The PDK used here is ASAP7 with modified .lib files: the timing, capacitance and power values were changed, while the .lef, .gds and wire RC files are unchanged. All results below are for the modified .lib, and differ from what the original PDK gives.

## src/rtl/snn_pkg.sv

```systemverilog
// Shared types and constants for the neuron sweep scheduler.
// State encoding, external request codes and address-width helper.
package snn_pkg;

  typedef enum logic [2:0] {
    ST_IDLE,
    ST_SWEEP,
    ST_DRAIN,
    ST_EXT,
    ST_DONE
  } sched_state_t;

  localparam logic [1:0] EXT_RD = 2'b01;
  localparam logic [1:0] EXT_WR = 2'b10;

  localparam int NEURON_NO_DEF = 256;
  localparam int AW_DEF = $clog2(NEURON_NO_DEF);

  function automatic logic ext_valid(
    input logic [1:0] req
  );
    return (req == EXT_RD) || (req == EXT_WR);
  endfunction

endpackage

```

## src/rtl/sweep_scheduler_if.sv

```systemverilog
// External request and neuron-memory port bundle of the sweep scheduler.
// master = scheduler side, slave = requester/memory side.
interface sweep_scheduler_if #(
  parameter int AW = snn_pkg::AW_DEF
);
  logic [1:0]    ext_req;
  logic [AW-1:0] ext_rd_addr;
  logic [AW-1:0] ext_wr_addr;
  logic          ext_ack;
  logic          nm_rd_en;
  logic [AW-1:0] nm_rd_addr;
  logic          nm_wr_en;
  logic [AW-1:0] nm_wr_addr;
  logic          nm_src_ext;

  modport master (
    input  ext_req, ext_rd_addr, ext_wr_addr,
    output ext_ack,
    output nm_rd_en, nm_rd_addr,
    output nm_wr_en, nm_wr_addr,
    output nm_src_ext
  );

  modport slave (
    output ext_req, ext_rd_addr, ext_wr_addr,
    input  ext_ack,
    input  nm_rd_en, nm_rd_addr,
    input  nm_wr_en, nm_wr_addr,
    input  nm_src_ext
  );
endinterface

```

## src/rtl/sweep_scheduler_wb_delay_line.sv

```systemverilog
// Writeback delay line: valid+address shift register of fixed depth.
// Entries keep shifting regardless of issue stalls.
module wb_delay_line #(
  parameter int DEPTH = 3,
  parameter int W     = 8
) (
  input  logic         clk,
  input  logic         reset,
  input  logic         in_vld,
  input  logic [W-1:0] in_addr,
  output logic         out_vld,
  output logic [W-1:0] out_addr,
  output logic         empty
);

  logic [DEPTH-1:0]        vld_q, vld_d;
  logic [DEPTH-1:0][W-1:0] addr_q, addr_d;

  // advance every stage by one; invalid slots carry a zero address
  always_comb begin
    vld_d     = '0;
    addr_d    = '0;
    vld_d[0]  = in_vld;
    addr_d[0] = in_vld ? in_addr : '0;
    for (int i = 1; i < DEPTH; i++) begin
      vld_d[i]  = vld_q[i-1];
      addr_d[i] = addr_q[i-1];
    end
  end

  // stage registers
  always_ff @(posedge clk or negedge reset) begin
    if (!reset) begin
      vld_q  <= '0;
      addr_q <= '0;
    end else begin
      vld_q  <= vld_d;
      addr_q <= addr_d;
    end
  end

  assign out_vld  = vld_q[DEPTH-1];
  assign out_addr = addr_q[DEPTH-1];
  assign empty    = ~|vld_q;

endmodule

```

## src/rtl/sweep_scheduler.sv

```systemverilog
// Neuron-memory port owner: per-tick address sweep plus external access.
// EXT_PREEMPT_EN: external requests preempt a running sweep.
module sweep_scheduler
  import snn_pkg::*;
#(
  parameter int NEURON_NO = 256,
  parameter int TD_WIDTH  = 16,
  parameter int UPD_LAT   = 3,
  parameter int TICK_CYC  = 1000
) (
  input  logic                clk,
  input  logic                reset,
  input  logic                sys_en,
  input  logic                fifo_afull,
  sweep_scheduler_if.master   bus,
  output logic [TD_WIDTH-1:0] ts,
  output logic                sweep_busy,
  output logic                step_done,
  output logic                overrun
);

  localparam int AW = $clog2(NEURON_NO);
  localparam int PW = $clog2(TICK_CYC);
  localparam logic [AW-1:0] LAST = AW'(NEURON_NO - 1);
  localparam logic [PW-1:0] PMAX = PW'(TICK_CYC - 1);

`ifdef EXT_PREEMPT_EN
  localparam bit PREEMPT = 1'b1;
`else
  localparam bit PREEMPT = 1'b0;
`endif

  sched_state_t        state_q, state_d;
  logic [AW-1:0]       cnt_q, cnt_d;
  logic [PW-1:0]       presc_q, presc_d;
  logic [TD_WIDTH-1:0] ts_q, ts_d;
  logic                pend_q, pend_d;
  logic                ovr_q, ovr_d;
  logic                pre_q, pre_d;

  logic          ext_vld, issue, consume, tick;
  logic          ext_rd, ext_wr;
  logic          wb_vld, wb_empty;
  logic [AW-1:0] wb_addr;

  assign ext_vld = ext_valid(bus.ext_req);

  // tick prescaler, pending tick and sticky overrun
  always_comb begin
    tick    = sys_en && (presc_q == PMAX);
    presc_d = '0;
    if (sys_en && !tick) presc_d = presc_q + 1'b1;
    pend_d = (pend_q && !consume) || tick;
    ovr_d  = ovr_q || (tick && pend_q && !consume);
  end

  // scheduler next state and sweep issue
  always_comb begin
    state_d = state_q;
    cnt_d   = cnt_q;
    ts_d    = ts_q;
    pre_d   = pre_q;
    issue   = 1'b0;
    consume = 1'b0;
    unique case (state_q)
      ST_IDLE: begin
        if (ext_vld) begin
          state_d = ST_EXT;
        end else if (pend_q) begin
          state_d = ST_SWEEP;
          consume = 1'b1;
          cnt_d   = '0;
          ts_d    = ts_q + 1'b1;
        end
      end
      ST_SWEEP: begin
        if (PREEMPT && ext_vld) begin
          state_d = ST_DRAIN;
          pre_d   = 1'b1;
        end else if (!fifo_afull) begin
          issue = 1'b1;
          cnt_d = cnt_q + 1'b1;
          if (cnt_q == LAST) state_d = ST_DRAIN;
        end
      end
      ST_DRAIN: begin
        if (wb_empty) state_d = pre_q ? ST_EXT : ST_DONE;
      end
      ST_EXT: begin
        state_d = pre_q ? ST_SWEEP : ST_IDLE;
        pre_d   = 1'b0;
      end
      ST_DONE: state_d = ST_IDLE;
      default: state_d = ST_IDLE;
    endcase
  end

  // state and counter registers
  always_ff @(posedge clk or negedge reset) begin
    if (!reset) begin
      state_q <= ST_IDLE;
      cnt_q   <= '0;
      presc_q <= '0;
      ts_q    <= '0;
      pend_q  <= 1'b0;
      ovr_q   <= 1'b0;
      pre_q   <= 1'b0;
    end else begin
      state_q <= state_d;
      cnt_q   <= cnt_d;
      presc_q <= presc_d;
      ts_q    <= ts_d;
      pend_q  <= pend_d;
      ovr_q   <= ovr_d;
      pre_q   <= pre_d;
    end
  end

  wb_delay_line #(
    .DEPTH (UPD_LAT),
    .W     (AW)
  ) u_wb (
    .clk      (clk),
    .reset    (reset),
    .in_vld   (issue),
    .in_addr  (cnt_q),
    .out_vld  (wb_vld),
    .out_addr (wb_addr),
    .empty    (wb_empty)
  );

  // memory port mux between sweep and external path
  always_comb begin
    bus.ext_ack    = (state_q == ST_EXT) && ext_vld;
    bus.nm_src_ext = (state_q == ST_EXT);
    ext_rd         = bus.ext_ack && (bus.ext_req == EXT_RD);
    ext_wr         = bus.ext_ack && (bus.ext_req == EXT_WR);
    bus.nm_rd_en   = issue || ext_rd;
    bus.nm_wr_en   = wb_vld || ext_wr;
    bus.nm_rd_addr = '0;
    bus.nm_wr_addr = '0;
    unique case (1'b1)
      issue:   bus.nm_rd_addr = cnt_q;
      ext_rd:  bus.nm_rd_addr = bus.ext_rd_addr;
      default: bus.nm_rd_addr = '0;
    endcase
    unique case (1'b1)
      wb_vld:  bus.nm_wr_addr = wb_addr;
      ext_wr:  bus.nm_wr_addr = bus.ext_wr_addr;
      default: bus.nm_wr_addr = '0;
    endcase
  end

  assign ts         = ts_q;
  assign overrun    = ovr_q;
  assign step_done  = (state_q == ST_DONE);
  assign sweep_busy = (state_q == ST_SWEEP) ||
                      (state_q == ST_DRAIN) ||
                      ((state_q == ST_EXT) && pre_q);

endmodule
```

## src/flat_wrapper.sv

```systemverilog
// flat-port wrapper written by rule: the top's interface ports become plain ports
module sweep_scheduler_flat import snn_pkg::*;
#(
  parameter int NEURON_NO = 256,
  parameter int TD_WIDTH  = 16,
  parameter int UPD_LAT   = 3,
  parameter int TICK_CYC  = 1000
)
  (clk, reset, sys_en, fifo_afull, ts, sweep_busy, step_done, overrun, bus_ext_req, bus_ext_rd_addr, bus_ext_wr_addr, bus_ext_ack, bus_nm_rd_en, bus_nm_rd_addr, bus_nm_wr_en, bus_nm_wr_addr, bus_nm_src_ext);
  sweep_scheduler_if bus_i ();
  input  logic clk;
  input  logic reset;
  input  logic sys_en;
  input  logic fifo_afull;
  output logic [TD_WIDTH-1:0] ts;
  output logic sweep_busy;
  output logic step_done;
  output logic overrun;
  input wire logic [$bits(bus_i.ext_req)-1:0] bus_ext_req;
  input wire logic [$bits(bus_i.ext_rd_addr)-1:0] bus_ext_rd_addr;
  input wire logic [$bits(bus_i.ext_wr_addr)-1:0] bus_ext_wr_addr;
  output wire logic [$bits(bus_i.ext_ack)-1:0] bus_ext_ack;
  output wire logic [$bits(bus_i.nm_rd_en)-1:0] bus_nm_rd_en;
  output wire logic [$bits(bus_i.nm_rd_addr)-1:0] bus_nm_rd_addr;
  output wire logic [$bits(bus_i.nm_wr_en)-1:0] bus_nm_wr_en;
  output wire logic [$bits(bus_i.nm_wr_addr)-1:0] bus_nm_wr_addr;
  output wire logic [$bits(bus_i.nm_src_ext)-1:0] bus_nm_src_ext;
  assign bus_i.ext_req = bus_ext_req;
  assign bus_i.ext_rd_addr = bus_ext_rd_addr;
  assign bus_i.ext_wr_addr = bus_ext_wr_addr;
  assign bus_ext_ack = bus_i.ext_ack;
  assign bus_nm_rd_en = bus_i.nm_rd_en;
  assign bus_nm_rd_addr = bus_i.nm_rd_addr;
  assign bus_nm_wr_en = bus_i.nm_wr_en;
  assign bus_nm_wr_addr = bus_i.nm_wr_addr;
  assign bus_nm_src_ext = bus_i.nm_src_ext;
  sweep_scheduler #(.NEURON_NO(NEURON_NO), .TD_WIDTH(TD_WIDTH), .UPD_LAT(UPD_LAT), .TICK_CYC(TICK_CYC)) u_core (.clk(clk), .reset(reset), .sys_en(sys_en), .fifo_afull(fifo_afull), .bus(bus_i), .ts(ts), .sweep_busy(sweep_busy), .step_done(step_done), .overrun(overrun));
endmodule
```

## config.mk

```make
export PLATFORM = asap7
export DESIGN_NAME = sweep_scheduler_flat
export DESIGN_NICKNAME = d
export VERILOG_FILES = /design/src/rtl/snn_pkg.sv /design/src/rtl/sweep_scheduler_if.sv /design/src/rtl/sweep_scheduler_wb_delay_line.sv /design/src/rtl/sweep_scheduler.sv /design/src/flat_wrapper.sv
export SDC_FILE = /design/constraint.sdc
export NUM_CORES = 1
export LEC_CHECK = 0
export BUFFER_PORTS_ARGS = -buffer_cell BUFx2_ASAP7_75t_R
export CAP_MARGIN = 20
export CORE_MARGIN = 1
export CORE_UTILIZATION = 52
export CORNER = TC
export CTS_BUF_LIST = BUFx4_ASAP7_75t_R
export CTS_CLUSTER_SIZE = 30
export DETAILED_ROUTE_END_ITERATION = 16
export GPL_ROUTABILITY_DRIVEN = 0
export PLACE_DENSITY = 0.82
export SYNTH_ARGS = -nofsm -noshare
export SYNTH_HDL_FRONTEND = slang
export SYNTH_SLANG_ARGS = --single-unit
export TC_NLDM_LIB_FILES = /design/modified/asap7sc7p5t_AO_RVT_TT_nldm_211120.lib /design/modified/asap7sc7p5t_INVBUF_RVT_TT_nldm_220122.lib /design/modified/asap7sc7p5t_OA_RVT_TT_nldm_211120.lib /design/modified/asap7sc7p5t_SIMPLE_RVT_TT_nldm_211120.lib /design/modified/asap7sc7p5t_SEQ_RVT_TT_nldm_220123.lib
```

## constraint.sdc

```tcl
# times in ps, capacitances in fF
create_clock -name clk -period 200 [get_ports clk]
set_clock_uncertainty 10 [all_clocks]
set_input_delay 40 -clock clk [delete_from_list [all_inputs] [get_ports clk]]
set_output_delay 40 -clock clk [all_outputs]
set_load 1 [all_outputs]
```

## asap7_excerpts/config.mk

```make
# Excerpt of asap7/config.mk
# The design's config.mk overrides what is set with ?=.
export DONT_USE_CELLS          = *x1p*_ASAP7* *xp*_ASAP7*
export DONT_USE_CELLS          += SDF* ICG*
export IO_PLACER_H             ?= M4
export IO_PLACER_V             ?= M5
export PLACE_DENSITY ?= 0.60
export MIN_ROUTING_LAYER       ?= M2
export MIN_CLK_ROUTING_LAYER   ?= M4
export MAX_ROUTING_LAYER       ?= M7
```

## asap7_excerpts/tech.lef

```lef
# Excerpt of asap7/lef/asap7_tech_1x_201209.lef
LAYER M2
  TYPE ROUTING ;
  DIRECTION HORIZONTAL ;
  WIDTH 0.018 ;
  PITCH 0.045 0.036 ;
END M2
LAYER M3
  TYPE ROUTING ;
  DIRECTION VERTICAL ;
  PITCH 0.036 ;
  WIDTH 0.018 ;
END M3
LAYER M4
  TYPE ROUTING ;
  DIRECTION HORIZONTAL ;
  PITCH 0.048 ;
  WIDTH 0.024 ;
END M4
LAYER M5
  TYPE ROUTING ;
  DIRECTION VERTICAL ;
  PITCH 0.048 ;
  WIDTH 0.024 ;
END M5
LAYER M6
  TYPE ROUTING ;
  DIRECTION HORIZONTAL ;
  PITCH 0.064 ;
  WIDTH 0.032 ;
END M6
LAYER M7
  TYPE ROUTING ;
  DIRECTION VERTICAL ;
  PITCH 0.064 ;
  WIDTH 0.032 ;
  TYPE ROUTING ;
  DIRECTION VERTICAL ;
END M7
# Excerpt of asap7/lef/asap7sc7p5t_28_R_1x_220121a.lef
SITE asap7sc7p5t
  CLASS CORE ;
  SIZE 0.054 BY 0.270 ;
END asap7sc7p5t
```

## asap7_excerpts/setRC.tcl

```tcl
# Excerpt of asap7/setRC.tcl
# kohm/um and fF/um, for estimates until the routed wires are extracted.
set_layer_rc -layer M2 -resistance 4.62311E-02 -capacitance 1.84542E-01
set_layer_rc -layer M3 -resistance 3.63251E-02 -capacitance 1.53955E-01
set_layer_rc -layer M4 -resistance 2.03083E-02 -capacitance 1.89434E-01
set_layer_rc -layer M5 -resistance 1.93005E-02 -capacitance 1.71593E-01
set_layer_rc -layer M6 -resistance 1.18619E-02 -capacitance 1.76146E-01
set_layer_rc -layer M7 -resistance 1.25311E-02 -capacitance 1.47030E-01
set_wire_rc -signal -resistance 3.23151E-02 -capacitance 1.73323E-01
set_wire_rc -clock -resistance 5.13971E-02 -capacitance 1.44549E-01
```

## asap7_excerpts/modified/cells.lib

```liberty
/* modified .lib (not the original values) */
/* An excerpt, not the whole library; the values are the modified ones that the flow read. It holds,
   for a selection of cell families, the type with the most total area after synthesis of the first
   run. It also covers part of the worst setup path after synthesis of the first run. Delay tables
   are given for some arcs of that path, cut to the rows and columns near its slews and loads.
   Further tables are examples, with their first few index points only. All files have the units and
   conditions of the first. Everything else is left out. */
/* /design/modified/asap7sc7p5t_AO_RVT_TT_nldm_211120.lib (modified) */
library (asap7sc7p5t_AO_RVT_TT_nldm_211120) {
  delay_model : table_lookup;
  capacitive_load_unit (1,ff);
  leakage_power_unit : "1pW";
  time_unit : "1ps";
  voltage_unit : "1V";
  input_threshold_pct_fall : 50;
  input_threshold_pct_rise : 50;
  nom_voltage : 0.7;
  output_threshold_pct_fall : 50;
  output_threshold_pct_rise : 50;
  slew_lower_threshold_pct_fall : 10;
  slew_lower_threshold_pct_rise : 10;
  slew_upper_threshold_pct_fall : 90;
  slew_upper_threshold_pct_rise : 90;
  lu_table_template (delay_template_7x7_x1) {
    variable_1 : input_net_transition;
    variable_2 : total_output_net_capacitance;
  }
  cell (AO21x1_ASAP7_75t_R) {
    area : 0.08748;
    pin (Y) {
      direction : output;
      function : "(A1 * A2) + (B)";
      max_capacitance : 46.08;
      timing () {
        related_pin : "A2";
        timing_sense : positive_unate;
        timing_type : combinational;
        cell_rise (delay_template_7x7_x1) {
          index_1 ("5, 10, 20");
          index_2 ("0.72, 1.44, 2.88");
          values ( \
            "12.9389, 15.4809, 20.103", \
            "14.1135, 16.6503, 21.2754", \
            "16.3418, 18.8694, 23.5144" \
          );
        }
      }
    }
    pin (A1) {
      direction : input;
      capacitance : 0.567145;
      rise_capacitance : 0.567145;
      fall_capacitance : 0.558429;
    }
    pin (A2) {
      direction : input;
      capacitance : 0.58142;
      rise_capacitance : 0.58142;
      fall_capacitance : 0.581002;
    }
    pin (B) {
      direction : input;
      capacitance : 0.582152;
      rise_capacitance : 0.5758;
      fall_capacitance : 0.582152;
    }
  }
  cell (AO22x1_ASAP7_75t_R) {
    area : 0.13122;
    leakage_power () {
      value : 231.414;
    }
    pin (Y) {
      direction : output;
      function : "(A1 * A2) + (B1 * B2)";
      max_capacitance : 46.08;
    }
    pin (A1) {
      direction : input;
      capacitance : 0.380752;
      rise_capacitance : 0.380752;
      fall_capacitance : 0.380191;
    }
    pin (A2) {
      direction : input;
      capacitance : 0.416748;
      rise_capacitance : 0.412344;
      fall_capacitance : 0.416748;
    }
    pin (B1) {
      direction : input;
      capacitance : 0.404871;
      rise_capacitance : 0.404871;
      fall_capacitance : 0.399421;
    }
    pin (B2) {
      direction : input;
      capacitance : 0.431911;
      rise_capacitance : 0.431911;
      fall_capacitance : 0.431704;
    }
  }
}
/* /design/modified/asap7sc7p5t_INVBUF_RVT_TT_nldm_220122.lib (modified) */
library (asap7sc7p5t_INVBUF_RVT_TT_nldm_211120) {
  lu_table_template (delay_template_7x7_x1) {
    variable_1 : input_net_transition;
    variable_2 : total_output_net_capacitance;
  }
  power_lut_template (power_template_7x7_x1) {
    variable_1 : input_transition_time;
    variable_2 : total_output_net_capacitance;
  }
  cell (BUFx2_ASAP7_75t_R) {
    area : 0.0729;
    leakage_power () {
      value : 257.845;
    }
    pin (Y) {
      direction : output;
      function : "A";
      max_capacitance : 92.16;
      timing () {
        related_pin : "A";
        timing_sense : positive_unate;
        timing_type : combinational;
        cell_rise (delay_template_7x7_x1) {
          index_1 ("10, 20");
          index_2 ("1.44, 2.88, 5.76");
          values ( \
            "13.2567, 15.5563, 19.8666", \
            "15.5454, 17.8605, 22.0746" \
          );
        }
      }
    }
    pin (A) {
      direction : input;
      capacitance : 0.464823;
      rise_capacitance : 0.464823;
      fall_capacitance : 0.46478;
    }
  }
  cell (INVx1_ASAP7_75t_R) {
    area : 0.04374;
    leakage_power () {
      value : 89.5279;
    }
    pin (Y) {
      direction : output;
      function : "!A";
      max_capacitance : 46.08;
      timing () {
        related_pin : "A";
        timing_sense : negative_unate;
        timing_type : combinational;
        cell_rise (delay_template_7x7_x1) {
          index_1 ("20, 40, 80");
          index_2 ("1.44, 2.88");
          values ( \
            "14.1998, 19.6831", \
            "19.2497, 26.2596", \
            "26.1547, 36.0289" \
          );
        }
      }
      internal_power () {
        related_pin : "A";
        rise_power (power_template_7x7_x1) {
          index_1 ("5, 10, 20");
          index_2 ("0.72, 1.44");
          values ( \
            "0.0936135, 0.0960629", \
            "0.0895025, 0.0918133", \
            "0.0880611, 0.0895217" \
          );
        }
      }
    }
    pin (A) {
      direction : input;
      capacitance : 0.464946;
      rise_capacitance : 0.464946;
      fall_capacitance : 0.464735;
    }
  }
}
/* /design/modified/asap7sc7p5t_OA_RVT_TT_nldm_211120.lib (modified) */
library (asap7sc7p5t_OA_RVT_TT_nldm_211120) {
  lu_table_template (delay_template_7x7_x1) {
    variable_1 : input_net_transition;
    variable_2 : total_output_net_capacitance;
  }
  cell (OAI21x1_ASAP7_75t_R) {
    area : 0.11664;
    leakage_power () {
      value : 197.52;
    }
    pin (Y) {
      direction : output;
      function : "(!A1 * !A2) + (!B)";
      max_capacitance : 46.08;
      timing () {
        related_pin : "A1";
        timing_sense : negative_unate;
        timing_type : combinational;
        cell_rise (delay_template_7x7_x1) {
          index_1 ("5, 10");
          index_2 ("0.72, 1.44, 2.88");
          values ( \
            "7.1288, 9.09517, 12.9977", \
            "8.17553, 10.1616, 14.0888" \
          );
        }
      }
    }
    pin (A1) {
      direction : input;
      capacitance : 0.912168;
      rise_capacitance : 0.912168;
      fall_capacitance : 0.899581;
    }
    pin (A2) {
      direction : input;
      capacitance : 0.781048;
      rise_capacitance : 0.781048;
      fall_capacitance : 0.780986;
    }
    pin (B) {
      direction : input;
      capacitance : 1.02557;
      rise_capacitance : 1.02381;
      fall_capacitance : 1.02557;
    }
  }
}
/* /design/modified/asap7sc7p5t_SIMPLE_RVT_TT_nldm_211120.lib (modified) */
library (asap7sc7p5t_SIMPLE_RVT_TT_nldm_211120) {
  lu_table_template (delay_template_7x7_x1) {
    variable_1 : input_net_transition;
    variable_2 : total_output_net_capacitance;
  }
  power_lut_template (power_template_7x7_x1) {
    variable_1 : input_transition_time;
    variable_2 : total_output_net_capacitance;
  }
  cell (AND3x1_ASAP7_75t_R) {
    area : 0.08748;
    leakage_power () {
      value : 202.528;
    }
    pin (Y) {
      direction : output;
      function : "(A * B * C)";
      max_capacitance : 46.08;
      timing () {
        related_pin : "C";
        timing_sense : positive_unate;
        timing_type : combinational;
        cell_rise (delay_template_7x7_x1) {
          index_1 ("5, 10, 20, 40, 80");
          index_2 ("0.72, 1.44");
          values ( \
            "22.1365, 25.6978", \
            "23.0702, 26.6254", \
            "24.734, 28.2799", \
            "27.4908, 31.1237", \
            "31.7131, 35.4222" \
          );
        }
      }
    }
    pin (A) {
      direction : input;
      capacitance : 0.501292;
      rise_capacitance : 0.500737;
      fall_capacitance : 0.501292;
    }
    pin (B) {
      direction : input;
      capacitance : 0.470063;
      rise_capacitance : 0.470063;
      fall_capacitance : 0.459936;
    }
    pin (C) {
      direction : input;
      capacitance : 0.469446;
      rise_capacitance : 0.469446;
      fall_capacitance : 0.458385;
    }
  }
  cell (NAND2x1_ASAP7_75t_R) {
    area : 0.08748;
    leakage_power () {
      value : 104.008;
    }
    pin (Y) {
      direction : output;
      function : "(!A) + (!B)";
      max_capacitance : 46.08;
      timing () {
        related_pin : "A";
        timing_sense : negative_unate;
        timing_type : combinational;
        cell_rise (delay_template_7x7_x1) {
          index_1 ("5, 10");
          index_2 ("0.72, 1.44, 2.88");
          values ( \
            "6.53757, 8.40502, 12.0474", \
            "7.61827, 9.54702, 13.1772" \
          );
        }
      }
    }
    pin (A) {
      direction : input;
      capacitance : 0.722834;
      rise_capacitance : 0.722834;
      fall_capacitance : 0.696399;
    }
    pin (B) {
      direction : input;
      capacitance : 0.722942;
      rise_capacitance : 0.721855;
      fall_capacitance : 0.722942;
    }
  }
  cell (NOR2x1_ASAP7_75t_R) {
    area : 0.08748;
    leakage_power () {
      value : 108.323;
    }
    pin (Y) {
      direction : output;
      function : "(!A * !B)";
      max_capacitance : 46.08;
      timing () {
        related_pin : "A";
        timing_sense : negative_unate;
        timing_type : combinational;
        cell_rise (delay_template_7x7_x1) {
          index_1 ("5, 10");
          index_2 ("0.72, 1.44");
          values ( \
            "8.07165, 10.5117", \
            "9.37932, 11.8386" \
          );
        }
      }
    }
    pin (A) {
      direction : input;
      capacitance : 0.831129;
      rise_capacitance : 0.799907;
      fall_capacitance : 0.831129;
    }
    pin (B) {
      direction : input;
      capacitance : 0.844259;
      rise_capacitance : 0.844259;
      fall_capacitance : 0.842209;
    }
  }
  cell (OR5x1_ASAP7_75t_R) {
    area : 0.11664;
    leakage_power () {
      value : 81.4314;
    }
    pin (Y) {
      direction : output;
      function : "(A) + (B) + (C) + (D) + (E)";
      max_capacitance : 46.08;
      timing () {
        related_pin : "A";
        timing_sense : positive_unate;
        timing_type : combinational;
        cell_rise (delay_template_7x7_x1) {
          index_1 ("5, 10, 20");
          index_2 ("0.72, 1.44, 2.88");
          values ( \
            "12.9022, 15.4268, 20.0635", \
            "14.2529, 16.7575, 21.3805", \
            "16.8344, 19.3203, 23.9263" \
          );
        }
      }
    }
    pin (A) {
      direction : input;
      capacitance : 0.56316;
      rise_capacitance : 0.56316;
      fall_capacitance : 0.561674;
    }
    pin (B) {
      direction : input;
      capacitance : 0.511937;
      rise_capacitance : 0.49939;
      fall_capacitance : 0.511937;
    }
    pin (C) {
      direction : input;
      capacitance : 0.510127;
      rise_capacitance : 0.49722;
      fall_capacitance : 0.510127;
    }
    pin (D) {
      direction : input;
      capacitance : 0.510813;
      rise_capacitance : 0.498175;
      fall_capacitance : 0.510813;
    }
    pin (E) {
      direction : input;
      capacitance : 0.551479;
      rise_capacitance : 0.537925;
      fall_capacitance : 0.551479;
    }
  }
  cell (TIEHIx1_ASAP7_75t_R) {
    area : 0.04374;
    leakage_power () {
      value : 0.885601;
    }
    pin (H) {
      direction : output;
      function : "1";
    }
  }
  cell (XOR2x2_ASAP7_75t_R) {
    area : 0.16038;
    leakage_power () {
      value : 524.056;
    }
    pin (Y) {
      direction : output;
      function : "(A * !B) + (!A * B)";
      max_capacitance : 92.16;
      timing () {
        related_pin : "A";
        timing_sense : positive_unate;
        timing_type : combinational;
        when : "!B";
        cell_rise (delay_template_7x7_x1) {
          index_1 ("5, 10, 20");
          index_2 ("1.44, 2.88");
          values ( \
            "13.4384, 15.7175", \
            "14.1422, 16.4197", \
            "15.4471, 17.714" \
          );
        }
      }
      internal_power () {
        related_pin : "B";
        when : "!A";
        rise_power (power_template_7x7_x1) {
          index_1 ("5, 10");
          index_2 ("1.44, 2.88, 5.76");
          values ( \
            "0.192117, 0.198125, 0.205806", \
            "0.189398, 0.195738, 0.203525" \
          );
        }
      }
    }
    pin (A) {
      direction : input;
      capacitance : 0.939254;
      rise_capacitance : 0.85593;
      fall_capacitance : 0.939254;
    }
    pin (B) {
      direction : input;
      capacitance : 0.991472;
      rise_capacitance : 0.991472;
      fall_capacitance : 0.983624;
    }
  }
}
/* /design/modified/asap7sc7p5t_SEQ_RVT_TT_nldm_220123.lib (modified) */
library (asap7sc7p5t_SEQ_RVT_TT_nldm_220123) {
  lu_table_template (delay_template_7x7) {
    variable_1 : input_net_transition;
    variable_2 : total_output_net_capacitance;
  }
  power_lut_template (passive_power_template_7x1) {
    variable_1 : input_transition_time;
  }
  cell (DFFASRHQNx1_ASAP7_75t_R) {
    area : 0.37908;
    leakage_power () {
      value : 302.983;
    }
    pin (QN) {
      direction : output;
      function : "IQN";
      max_capacitance : 46.08;
      timing () {
        related_pin : "CLK";
        timing_sense : non_unate;
        timing_type : rising_edge;
        cell_fall (delay_template_7x7) {
          index_1 ("5, 10, 20");
          index_2 ("2.88, 5.76");
          values ( \
            "47.0513, 56.4517", \
            "48.2618, 57.6621", \
            "50.6143, 60.0164" \
          );
        }
      }
    }
    pin (CLK) {
      direction : input;
      capacitance : 0.486044;
      rise_capacitance : 0.486044;
      fall_capacitance : 0.484151;
      internal_power () {
        when : "(!D * !RESETN * !SETN * !QN)";
        rise_power (passive_power_template_7x1) {
          index_1 ("5, 10");
          values ( \
            "0.288375, 0.285237" \
          );
        }
      }
    }
    pin (D) {
      direction : input;
      capacitance : 0.589763;
      rise_capacitance : 0.589763;
      fall_capacitance : 0.586693;
    }
    pin (RESETN) {
      direction : input;
      capacitance : 0.776779;
      rise_capacitance : 0.776779;
      fall_capacitance : 0.77419;
    }
    pin (SETN) {
      direction : input;
      capacitance : 1.13342;
      rise_capacitance : 1.1311;
      fall_capacitance : 1.13342;
    }
    ff (IQN,IQNN) {
      clear : "!SETN";
      clocked_on : "CLK";
      next_state : "!D";
      preset : "!RESETN";
    }
  }
}
```

(results with the modified .lib)
# --- Yosys cells after proc, flatten, opt, wreduce, memory -nomap -nowiden ---
# Cells that the tools add are included.
op_classes:
  n_addsub: 3
  n_mul: 0
  div_mod_pow: 0
  order_cmp: 0
  n_eq_ne: 14
  shift: 0
  mux: 19
  n_bitwise: 1
  n_reduce_logical: 22
op_table:
  columns: ["cell", "n"]
  rows:
  - ["$pmux W8 S2", 3]
  - ["$mux W8", 4]
  - ["$add A16 B1 Y16 const B", 1]
  - ["$mux W3", 5]
  - ["$add A10 B1 Y10 const B", 1]
  - ["$eq A10 B10 Y1 const B", 1]
  - ["$mux W10", 1]
  - ["$pmux W3 S3", 1]
  - ["$add A8 B1 Y8 const B", 1]
  - ["$eq A8 B8 Y1 const B", 1]
  - ["$logic_and A1 B1 Y1", 8]
  - ["$reduce_and A4 Y1", 2]
  - ["$eq A3 B2 Y1 const B", 2]
  - ["$logic_or A1 B1 Y1", 6]
  - ["$ne A2 B2 Y1 const B", 3]
  - ["$mux W1", 5]
  - ["$ne A2 B1 Y1 const B", 2]
  - ["$eq A3 B1 Y1 const B", 1]
  - ["$eq A3 B3 Y1 const B", 1]
  - ["$logic_not A3 Y1", 1]
  - ["$ne A3 B1 Y1 const B", 1]
  - ["$reduce_and A3 Y1", 1]
  - ["$reduce_or A3 Y1", 1]
  - ["$eq A2 B1 Y1 const B", 1]
  - ["other kinds (4)", 5]
totals:
  register_bits: 66
  latchBits: 0
  ram_bits: 0
  rom_bits: 0
  in_bits: 22
  wordCells: 69
  n_memories: 0

# --- Depth between registers and ports, before layout ---
# Gate-level depths: netlist of the first run.
logic_depth:
  word_depth: 7
  depth_mapped: 7
  mapped_depth_nobuf: 4

# --- Cells and area by module ---
# From an unflattened synthesis of the first run, not the netlist that was laid out.
unflattened:
  hier_cells: 285
  area_unflattened_um2: 44.775
by_module_without_submodules:
  columns: ["module", "n_inst", "cells_per_inst", "area_per_inst_um2"]
  rows:
  - ["sweep_scheduler", 1, 220, 31.784]
  - ["wb_delay_line", 1, 65, 12.991]

# --- Worst setup path before layout of the first run ---
# Ideal clock, no wire load.
synth_timing:
  kind: "register to output"
  start: "reg u_core.state_q[0]"
  end: "out bus_nm_rd_addr[0]"
  t_arrival_ps: 167.5
  required_ps: 150.0
  path_slack_ps: -17.5
  path_stages_with_launch: 7
  path_cell_list: "DFFASRHQNx1 > INVx1 > AND3x1 > BUFx2 > AND3x1 > BUFx2 > AO21x1"
synth_between:
  elab_chain_cells: 4
synth_lines:
  columns: ["element", "line_no", "source"]
  rows:
  - ["from (decl)", "sweep_scheduler.sv:33", "sched_state_t state_q, state_d;"]
  - ["from (signal assigned)", "sweep_scheduler.sv:109", "state_q <= state_d;"]
  - ["$eq A3 B2 Y1", null, null]
  - ["via bus_nm_src_ext", "flat_wrapper.sv:27", "output wire logic [$bits(bus_i.nm_src_ext)-1:0] bus_nm_src_ext;"]
  - ["$logic_and A1 B1 Y1", "sweep_scheduler.sv:134", "bus.ext_ack = (state_q == ST_EXT) && ext_vld;"]
  - ["$logic_and A1 B1 Y1", "sweep_scheduler.sv:136", "ext_rd = bus.ext_ack && (bus.ext_req == EXT_RD);"]
  - ["$pmux W8 S2", "sweep_scheduler.sv:142", "unique case (1'b1)"]
  - ["to (decl)", "flat_wrapper.sv:24", "output wire logic [$bits(bus_i.nm_rd_addr)-1:0] bus_nm_rd_addr;"]
# The timed path passes the listed nets, and every way through them passes these cells.

# --- Final worst setup path of the first run ---
layout_timing:
  start: "reg u_core.state_q[1]"
  end: "out bus_nm_rd_addr[2]"
layout_between:
  elab_chain_cells: 4
layout_lines:
  columns: ["element", "line_no"]
  rows:
  - ["$eq A3 B2 Y1", "sweep_scheduler.sv:134"]
  - ["$logic_and A1 B1 Y1", "sweep_scheduler.sv:134"]
  - ["$logic_and A1 B1 Y1", "sweep_scheduler.sv:136"]
  - ["$pmux W8 S2 (*)", "sweep_scheduler.sv:142"]
# Mark *: on every way between the ends. The rest lies on a longest branch, timed or not.

# --- The excerpt's cells in the synthesized netlist of the first run ---
synth_cells_by_type:
  columns: ["cell", "n", "area_um2"]
  rows:
  - ["DFFASRHQNx1", 66, 25.019]
  - ["INVx1", 57, 2.493]
  - ["XOR2x2", 9, 1.443]
  - ["OR5x1", 12, 1.400]
  - ["OAI21x1", 11, 1.283]
  - ["AND3x1", 14, 1.225]
  - ["AO22x1", 8, 1.050]
  - ["AO21x1", 11, 0.962]
  - ["NOR2x1", 9, 0.787]
  - ["BUFx2", 9, 0.656]
  - ["NAND2x1", 7, 0.612]
  - ["TIEHIx1", 1, 0.044]
  - ["types not in the excerpt (17)", 71, 7.975]
  - ["total", 285, 44.950]

# --- Slew, load and delay along the worst setup path after synthesis of the first run ---
# Ideal clock, no wire load.
synth_path_start:
  kind: "register to output"
  launch_clock_arrival_ps: 0.0
synth_path_arcs:
  columns: ["cell", "arc", "edges", "input_slew_ps", "output_load_fF", "cell_delay_ps"]
  rows:
  - ["DFFASRHQNx1", "CLK to QN", "rise to fall", 0.0, 3.70, 48.5]
  - ["INVx1", "A to Y", "fall to rise", 30.4, 2.45, 21.2]
  - ["AND3x1", "C to Y", "rise to rise", 26.3, 0.46, 24.3]
  - ["BUFx2", "A to Y", "rise to rise", 10.3, 2.66, 15.3]
  - ["AND3x1", "C to Y", "rise to rise", 11.1, 0.46, 22.0]
  - ["BUFx2", "A to Y", "rise to rise", 10.2, 5.22, 19.1]
  - ["AO21x1", "A2 to Y", "rise to rise", 18.6, 1.00, 17.0]
synth_path_end:
  t_arrival_ps: 167.5
  required_ps: 150.0
  path_slack_ps: -17.5

(results with the modified .lib)
==> impl_metrics.yaml, run 1 <==
yosys:
  seq_area_frac_synth_pct: 55.7
  yosysWarnings: 1
  synth_comb_area_leader: "simple AND/OR/NAND/NOR gates"
  avgSynthCellArea_sq_um: 0.158
  synthCells: 285
  syn_area_sq_um: 45.0
  yosysTopAreaCell: "DFFASRHQNx1"
  synth_compound_area_share_pct: 8.34
  synthTopCellsByArea: "DFFASRHQNx1, INVx1, XOR2x2"
  synth_simple_gate_area_share_pct: 19.5
  ys_ff_latch: 66
  synth_cell_types: 29
  synth_fa_ha_area_share_pct: 0
  synth_top_area_share_pct: 55.7
  synth-xor-area-share_pct: 8.01
clock_network:
  cts_max_level: 3
  clkTransAtPathRegs_ps: 17
  clk_latency_ps: 42
  cts.sinks: 66
  clockRootBuffer: "BUFx4"
  cts_tree: "done"
  cts_buffers: 9
  cts_max_path_buffers: 2
drt:
  via_per_inst: 5.87
  routedWlPerCell_um: 1.59
  antenna_left: 0
  finalWirelength_um: 842
  drt_iter0_markers: 61
  wl_m3_um: 449
  dr_total_vias: 3099
  first_pass_iters: 4
  wl_m4_um: 79
  wl_m2_um: 273
  drc_errors: 0
timing:
  layout_min_cycle_time_ps: 244
  slew_headroom_pct: 81.4
  slew_violations: 0
  worst_pin_slew_ps: 59.5
  clock.fmax_ghz: 4.09
  fin_ws_ps: -44.3
  hold_viol: 0
  fin_crit_sh_pct: 122
  holdWs_ps: 5.40
  rsz0062_at_grt: "true"
  setup_viol: 33
floorplan:
  core.rowCount: 34
  die_h_um: 11.3
  core_area_sq_um: 84.8
  dieArea_sq_um: 128
  initial_core_util_pct: 53.0
  io_pins: 61
  die_w_um: 11.3
pwr:
  seq_power_share_pct: 42.5
  p_sw_mw: 0.438
  peakVddDrop_mv: 6.14
  power.internal_mw: 0.744
  switching_share_pct: 37.1
  power_mw: 1.18
  p_comb_share_pct: 39.0
  power.share.clock_pct: 18.6
  power_density_nw_per_um2: 19500
  leakage_nw: 72.3
setup_path:
  end_kind: "output port"
  crit_arrival_ps: 194
  startpoint_type: "register"
  crit_type: "register to output port"
  cp_max_fo: 5
  crit_required_ps: 150
global_route:
  grt-ovfl-total: 0
  grt_pass1_wl_mm: 1.35
  grt_max_degree: 36
  first_global_vias: 3034
  grt_util_all_layers_pct: 8.40
layout:
  nNetsFinal: 477
  postLayoutCoreUtil_pct: 71.5
  area_growth_pct: 34.8
  diodes: 0
  layout-drive-gt1-share_pct: 39.1
  fill_cells: 395
  final_cell_area_sq_um: 60.6
outcome:
  violations: "setup timing"
  outcome: "finished with violations"
hold_path:
  hold_class: "primary input to async pin"
run:
  drv_cap: 0
placement:
  portBuffers: 60
  dp_hpwl_um: 595
  placed_area_sq_um: 56.3
==> final timing paths <==
check	from	endpoint	slack, ps	cells after the start
hold reg to reg	u_core.u_wb.addr_d[11]$_DFF_PN0_	u_core.u_wb.addr_d[19]$_DFF_PN0_	22	1
hold / removal	reset	u_core.ts[14]$_DFFE_PN0P_	5	2
min in group clk	sys_en	u_core.presc_q[2]$_DFF_PN0_	6	2
max in group asynchronous	reset	u_core.u_wb.out_addr[4]$_DFF_PN0_	121	3
setup reg to reg	u_core.state_q[2]$_DFFE_PN0P_	u_core.ts[13]$_DFFE_PN0P_	-11	7
setup / recovery	u_core.state_q[1]$_DFFE_PN0P_	bus_nm_rd_addr[2]	-44	6
==> Yosys cell counts (all sizes together) <==
master,instances
AND2,14
AND3,14
AND4,4
AO21,11
AO22,8
AO32,1
AOI21,1
BUF,14
DFFASRHQN,66
INV,58
NAND2,7
NAND3,1
NOR2,9
OA21,1
OA211,1
OAI21,11
OR2,6
OR3,13
OR4,10
OR5,12
TIEHI,1
XNOR2,13
XOR2,9
==> stage by stage <==
stage               TNS [ps]  std cells  setup WS, ps
finish                  -903        528         -44.3
global route           -1108        528         -50.0
CTS                     -787        522         -43.9
detailed placement     -40.1        497         -3.23
global placement       -2.91        497         -1.68
floorplan               -109        350         -6.87
==> cell type report <==
type                    instances  area, sq um  area share [%]
repair buffers                108         9.49            15.7
inverters                      58         2.61            4.31
clock inverters                 7         1.05            1.73
flip-flops and latches         66         25.0            41.3
multi-input cells             146         16.6            27.4
well taps                      68         1.98            3.27
tie cells                      66         2.89            4.77
clock buffers                   9        0.919            1.52
==> power groups by stage <==
stage                     clock, mW  combinational, mW  sequential [mW]
after detailed placement          0              0.425            0.509
after global routing          0.232              0.486            0.507
after global placement            0              0.417            0.506
after CTS                     0.221              0.449            0.503
after floorplan                   0              0.287            0.516
final                         0.220              0.461            0.502
==> sequential cells by signal, indices dropped and copies added (netlist names), 3 cells and up <==
name and cells:
u_core.cnt_q 8, u_core.presc_q 10, u_core.state_q 3, u_core.ts 16
u_core.u_wb.addr_d 16, u_core.u_wb.out_addr 8, u_core.u_wb.vld_q 3
==> placed cells by master (no fill, tap or decap), types with 2 or more instances in the layout <==
cell,n
DFFASRHQNx1,66
TIEHIx1,66
INVx1,54
BUFx3,50
BUFx2,45
OR3x1,13
OR5x1,12
AND2x2,12
OAI21x1,11
AND3x1,11
AO21x1,11
BUFx6f,11
OR4x1,10
XOR2x2,9
BUFx4,9
AO22x2,8
NOR2x1,8
XNOR2x2,8
NAND2x1,7
OR2x2,6
XNOR2x1,5
AND4x1,4
INVx2,3
AND3x4,3
INVx3,3
INVx4,3
AND2x4,2
CKINVDCx5p33,2
BUFx4f,2
==> worst max-delay path: stages (launching register included) <==
cell	delay [ps]
DFFASRHQNx1	46
INVx2	11
AND3x4	28
AND3x4	26
BUFx6f	13
AO21x1	15
BUFx3	12
==> repair_timing <==
item | CTS | global route
pin swaps | 11 | 12
resized for setup | 29 | 9
hold buffers | 1 | 0
endpoints found under the setup margin | 25 | 30
endpoints found under the hold margin | 16 | 0
gates cloned | 3 | 1
setup buffers | 5 | 5
==> kinds of logic after synthesis <==
group,count (synthesis)
XOR/XNOR,22
other,1
flip-flops,66
AND/OR/NAND/NOR,90
buffers and inverters,72
AO/OA/AOI/OAI,34
==> routing by layer <==
metal	vias up	track usage (%)	part of all wire, %
M3	183	18.1	53
M1	1188	-	-
M2	1685	16.7	32
M5	0	3.38	4.5
M7	-	0	0
M6	0	0	0
M4	43	2.94	9.4
(Power assumes the default switching activity.)
==> run 2: changes to the inputs <==
--- a/config.mk
+++ b/config.mk
@@ -14,6 +14,7 @@
 export CTS_CLUSTER_SIZE = 30
 export DETAILED_ROUTE_END_ITERATION = 16
 export GPL_ROUTABILITY_DRIVEN = 0
+export GPL_TIMING_DRIVEN = 0
 export PLACE_DENSITY = 0.82
 export SYNTH_ARGS = -nofsm -noshare
 export SYNTH_HDL_FRONTEND = slang
(results with the modified .lib)
==> impl_metrics.yaml, run 2 (synthesis gave the netlist of run 1 again) <==
outcome:
  outcome: "finished with violations"
  violations: "setup timing"
floorplan:
  core_area_sq_um: 84.8
  io_pins: 61
  initial_core_util_pct: 53.0
  die_h_um: 11.3
  die_w_um: 11.3
  core.rowCount: 34
  dieArea_sq_um: 128
pwr:
  peakVddDrop_mv: 6.98
  power_density_nw_per_um2: 20100
  leakage_nw: 71.7
  power_mw: 1.20
drt:
  routedWlPerCell_um: 1.56
  first_pass_iters: 4
  via_per_inst: 6.04
  drc_errors: 0
  finalWirelength_um: 811
  dr_total_vias: 3134
  drt_iter0_markers: 69
  antenna_left: 0
placement:
  place_inst: 478
  portBuffers: 60
  dp_hpwl_um: 547
timing:
  slew_headroom_pct: 30.9
  fin_crit_sh_pct: 127
  slew_violations: 0
  rsz0062_at_grt: "true"
  hold_viol: 0
  fin_ws_ps: -54.6
  setup_viol: 30
  clock.fmax_ghz: 3.93
  layout_min_cycle_time_ps: 255
  worst_pin_slew_ps: 221
clock_network:
  holdBufCountCts: 0
  clockRootBuffer: "BUFx4"
  cts.sinks: 66
  cts_buffers: 9
  cts_max_path_buffers: 2
  cts_max_level: 3
  cts_tree: "done"
  clkTransAtPathRegs_ps: 17
  clk_latency_ps: 42
layout:
  nNetsFinal: 468
  diodes: 0
  layout-drive-gt1-share_pct: 38.1
  area_growth_pct: 33.5
  postLayoutCoreUtil_pct: 70.8
  fill_cells: 406
  final_cell_mix: "DFFASRHQNx1, TIEHIx1, INVx1"
  multiInputGateArea_sq_um: 16.7
  fin_cells: 519
  final-seq-area_sq_um: 25.0
setup_path:
  crit_arrival_ps: 205
  crit_required_ps: 150
  cpPeakStageDelay_ps: 41
  cp_max_fo: 10
  rrSetupSlack_ps: -6
  cp_cell_sequence: "BUFx6f, AND3x1, BUFx3, AND3x4, BUFx6f, AO21x1, BUFx3"
  startpoint_type: "register"
  crit_type: "register to output port"
  crit_family: "buffers and inverters"
  crit_buf_inv: 4
  crit_path_top_delay_cell: "DFFASRHQNx1"
  end_kind: "output port"
global_route:
  grt_pass1_wl_mm: 1.32
  first_global_vias: 2890
  grt-ovfl-total: 0
  grt_max_degree: 67
  grt_util_all_layers_pct: 8.19
run:
  drv_cap: 0
hold_path:
  hold_class: "primary input to register"
run 2: routing by layer:
layer / vias to the layer above / wire (um) / part of all wire (%) / GRT usage, %
M1: 1170 / - / - / -
M2: 1698 / 259 / 32 / 17.3
M3: 223 / 418 / 52 / 16.9
M4: 43 / 93 / 11 / 2.87
M5: 0 / 40 / 4.9 / 3.25
M6: 0 / 0 / 0 / 0
M7: - / 0 / 0 / 0
run 2: metrics by stage:
stage / setup TNS (ps) / instance area, sq um / worst slack [ps] / hold WS (ps)
2_1_floorplan: -109 / 48.0 / -6.87 / 15.2
4_1_cts: -1187 / 58.8 / -57.4 / 5.50
3_3_place_gp: -654 / 54.3 / -33.9 / 22.8
3_5_place_dp: -709 / 54.3 / -35.5 / 23.0
5_1_grt: -1360 / 60.0 / -62.0 / 5.00
6_report: -1077 / 60.0 / -54.6 / 6.33
run 2: repair_timing:
action                                  in CTS  in global routing
pin swaps                                   14                 10
setup buffers                               16                  9
endpoints found under the hold margin        0                  0
cloned                                       3                  0
endpoints found under the setup margin      34                 40
gates resized for setup                     42                 19
run 2: final timing paths:
kind,from,to,cells after the start
max in group asynchronous,reset,u_core.cnt_q[5]$_DFFE_PN0P_,1
setup / recovery,u_core.state_q[2]$_DFFE_PN0P_,bus_nm_rd_addr[7],7
setup reg to reg,u_core.state_q[1]$_DFFE_PN0P_,u_core.ts[5]$_DFFE_PN0P_,8
hold reg to reg,u_core.u_wb.addr_d[9]$_DFF_PN0_,u_core.u_wb.addr_d[17]$_DFF_PN0_,1
hold / removal,sys_en,u_core.presc_q[2]$_DFF_PN0_,2
min in group asynchronous,reset,u_core.ts[14]$_DFFE_PN0P_,1
run 2: area by class of cell:
cell class	instances	share of cell area, %
tie cells	66	4.81
well taps	68	3.30
clock inverters	7	1.48
repair buffers	87	12.9
flip-flops and latches	66	41.7
multi-input cells	146	27.8
clock buffers	9	1.53
plain buffers	12	2.16
inverters	58	4.35
run 2: power by group:
group	internal [mW]	switching [mW]
sequential	0.456	0.0621
clock	0.0695	0.155
combinational	0.232	0.229
total	0.758	0.447
run 2: worst reg2reg max path, stage delays in order (launching register included):
cell and delay [ps]:
DFFASRHQNx1 46, BUFx3 17, BUFx6f 12, NAND3x2 7, OR5x1 31, BUFx6f 15
BUFx3 13, OR4x1 26, XNOR2x2 17
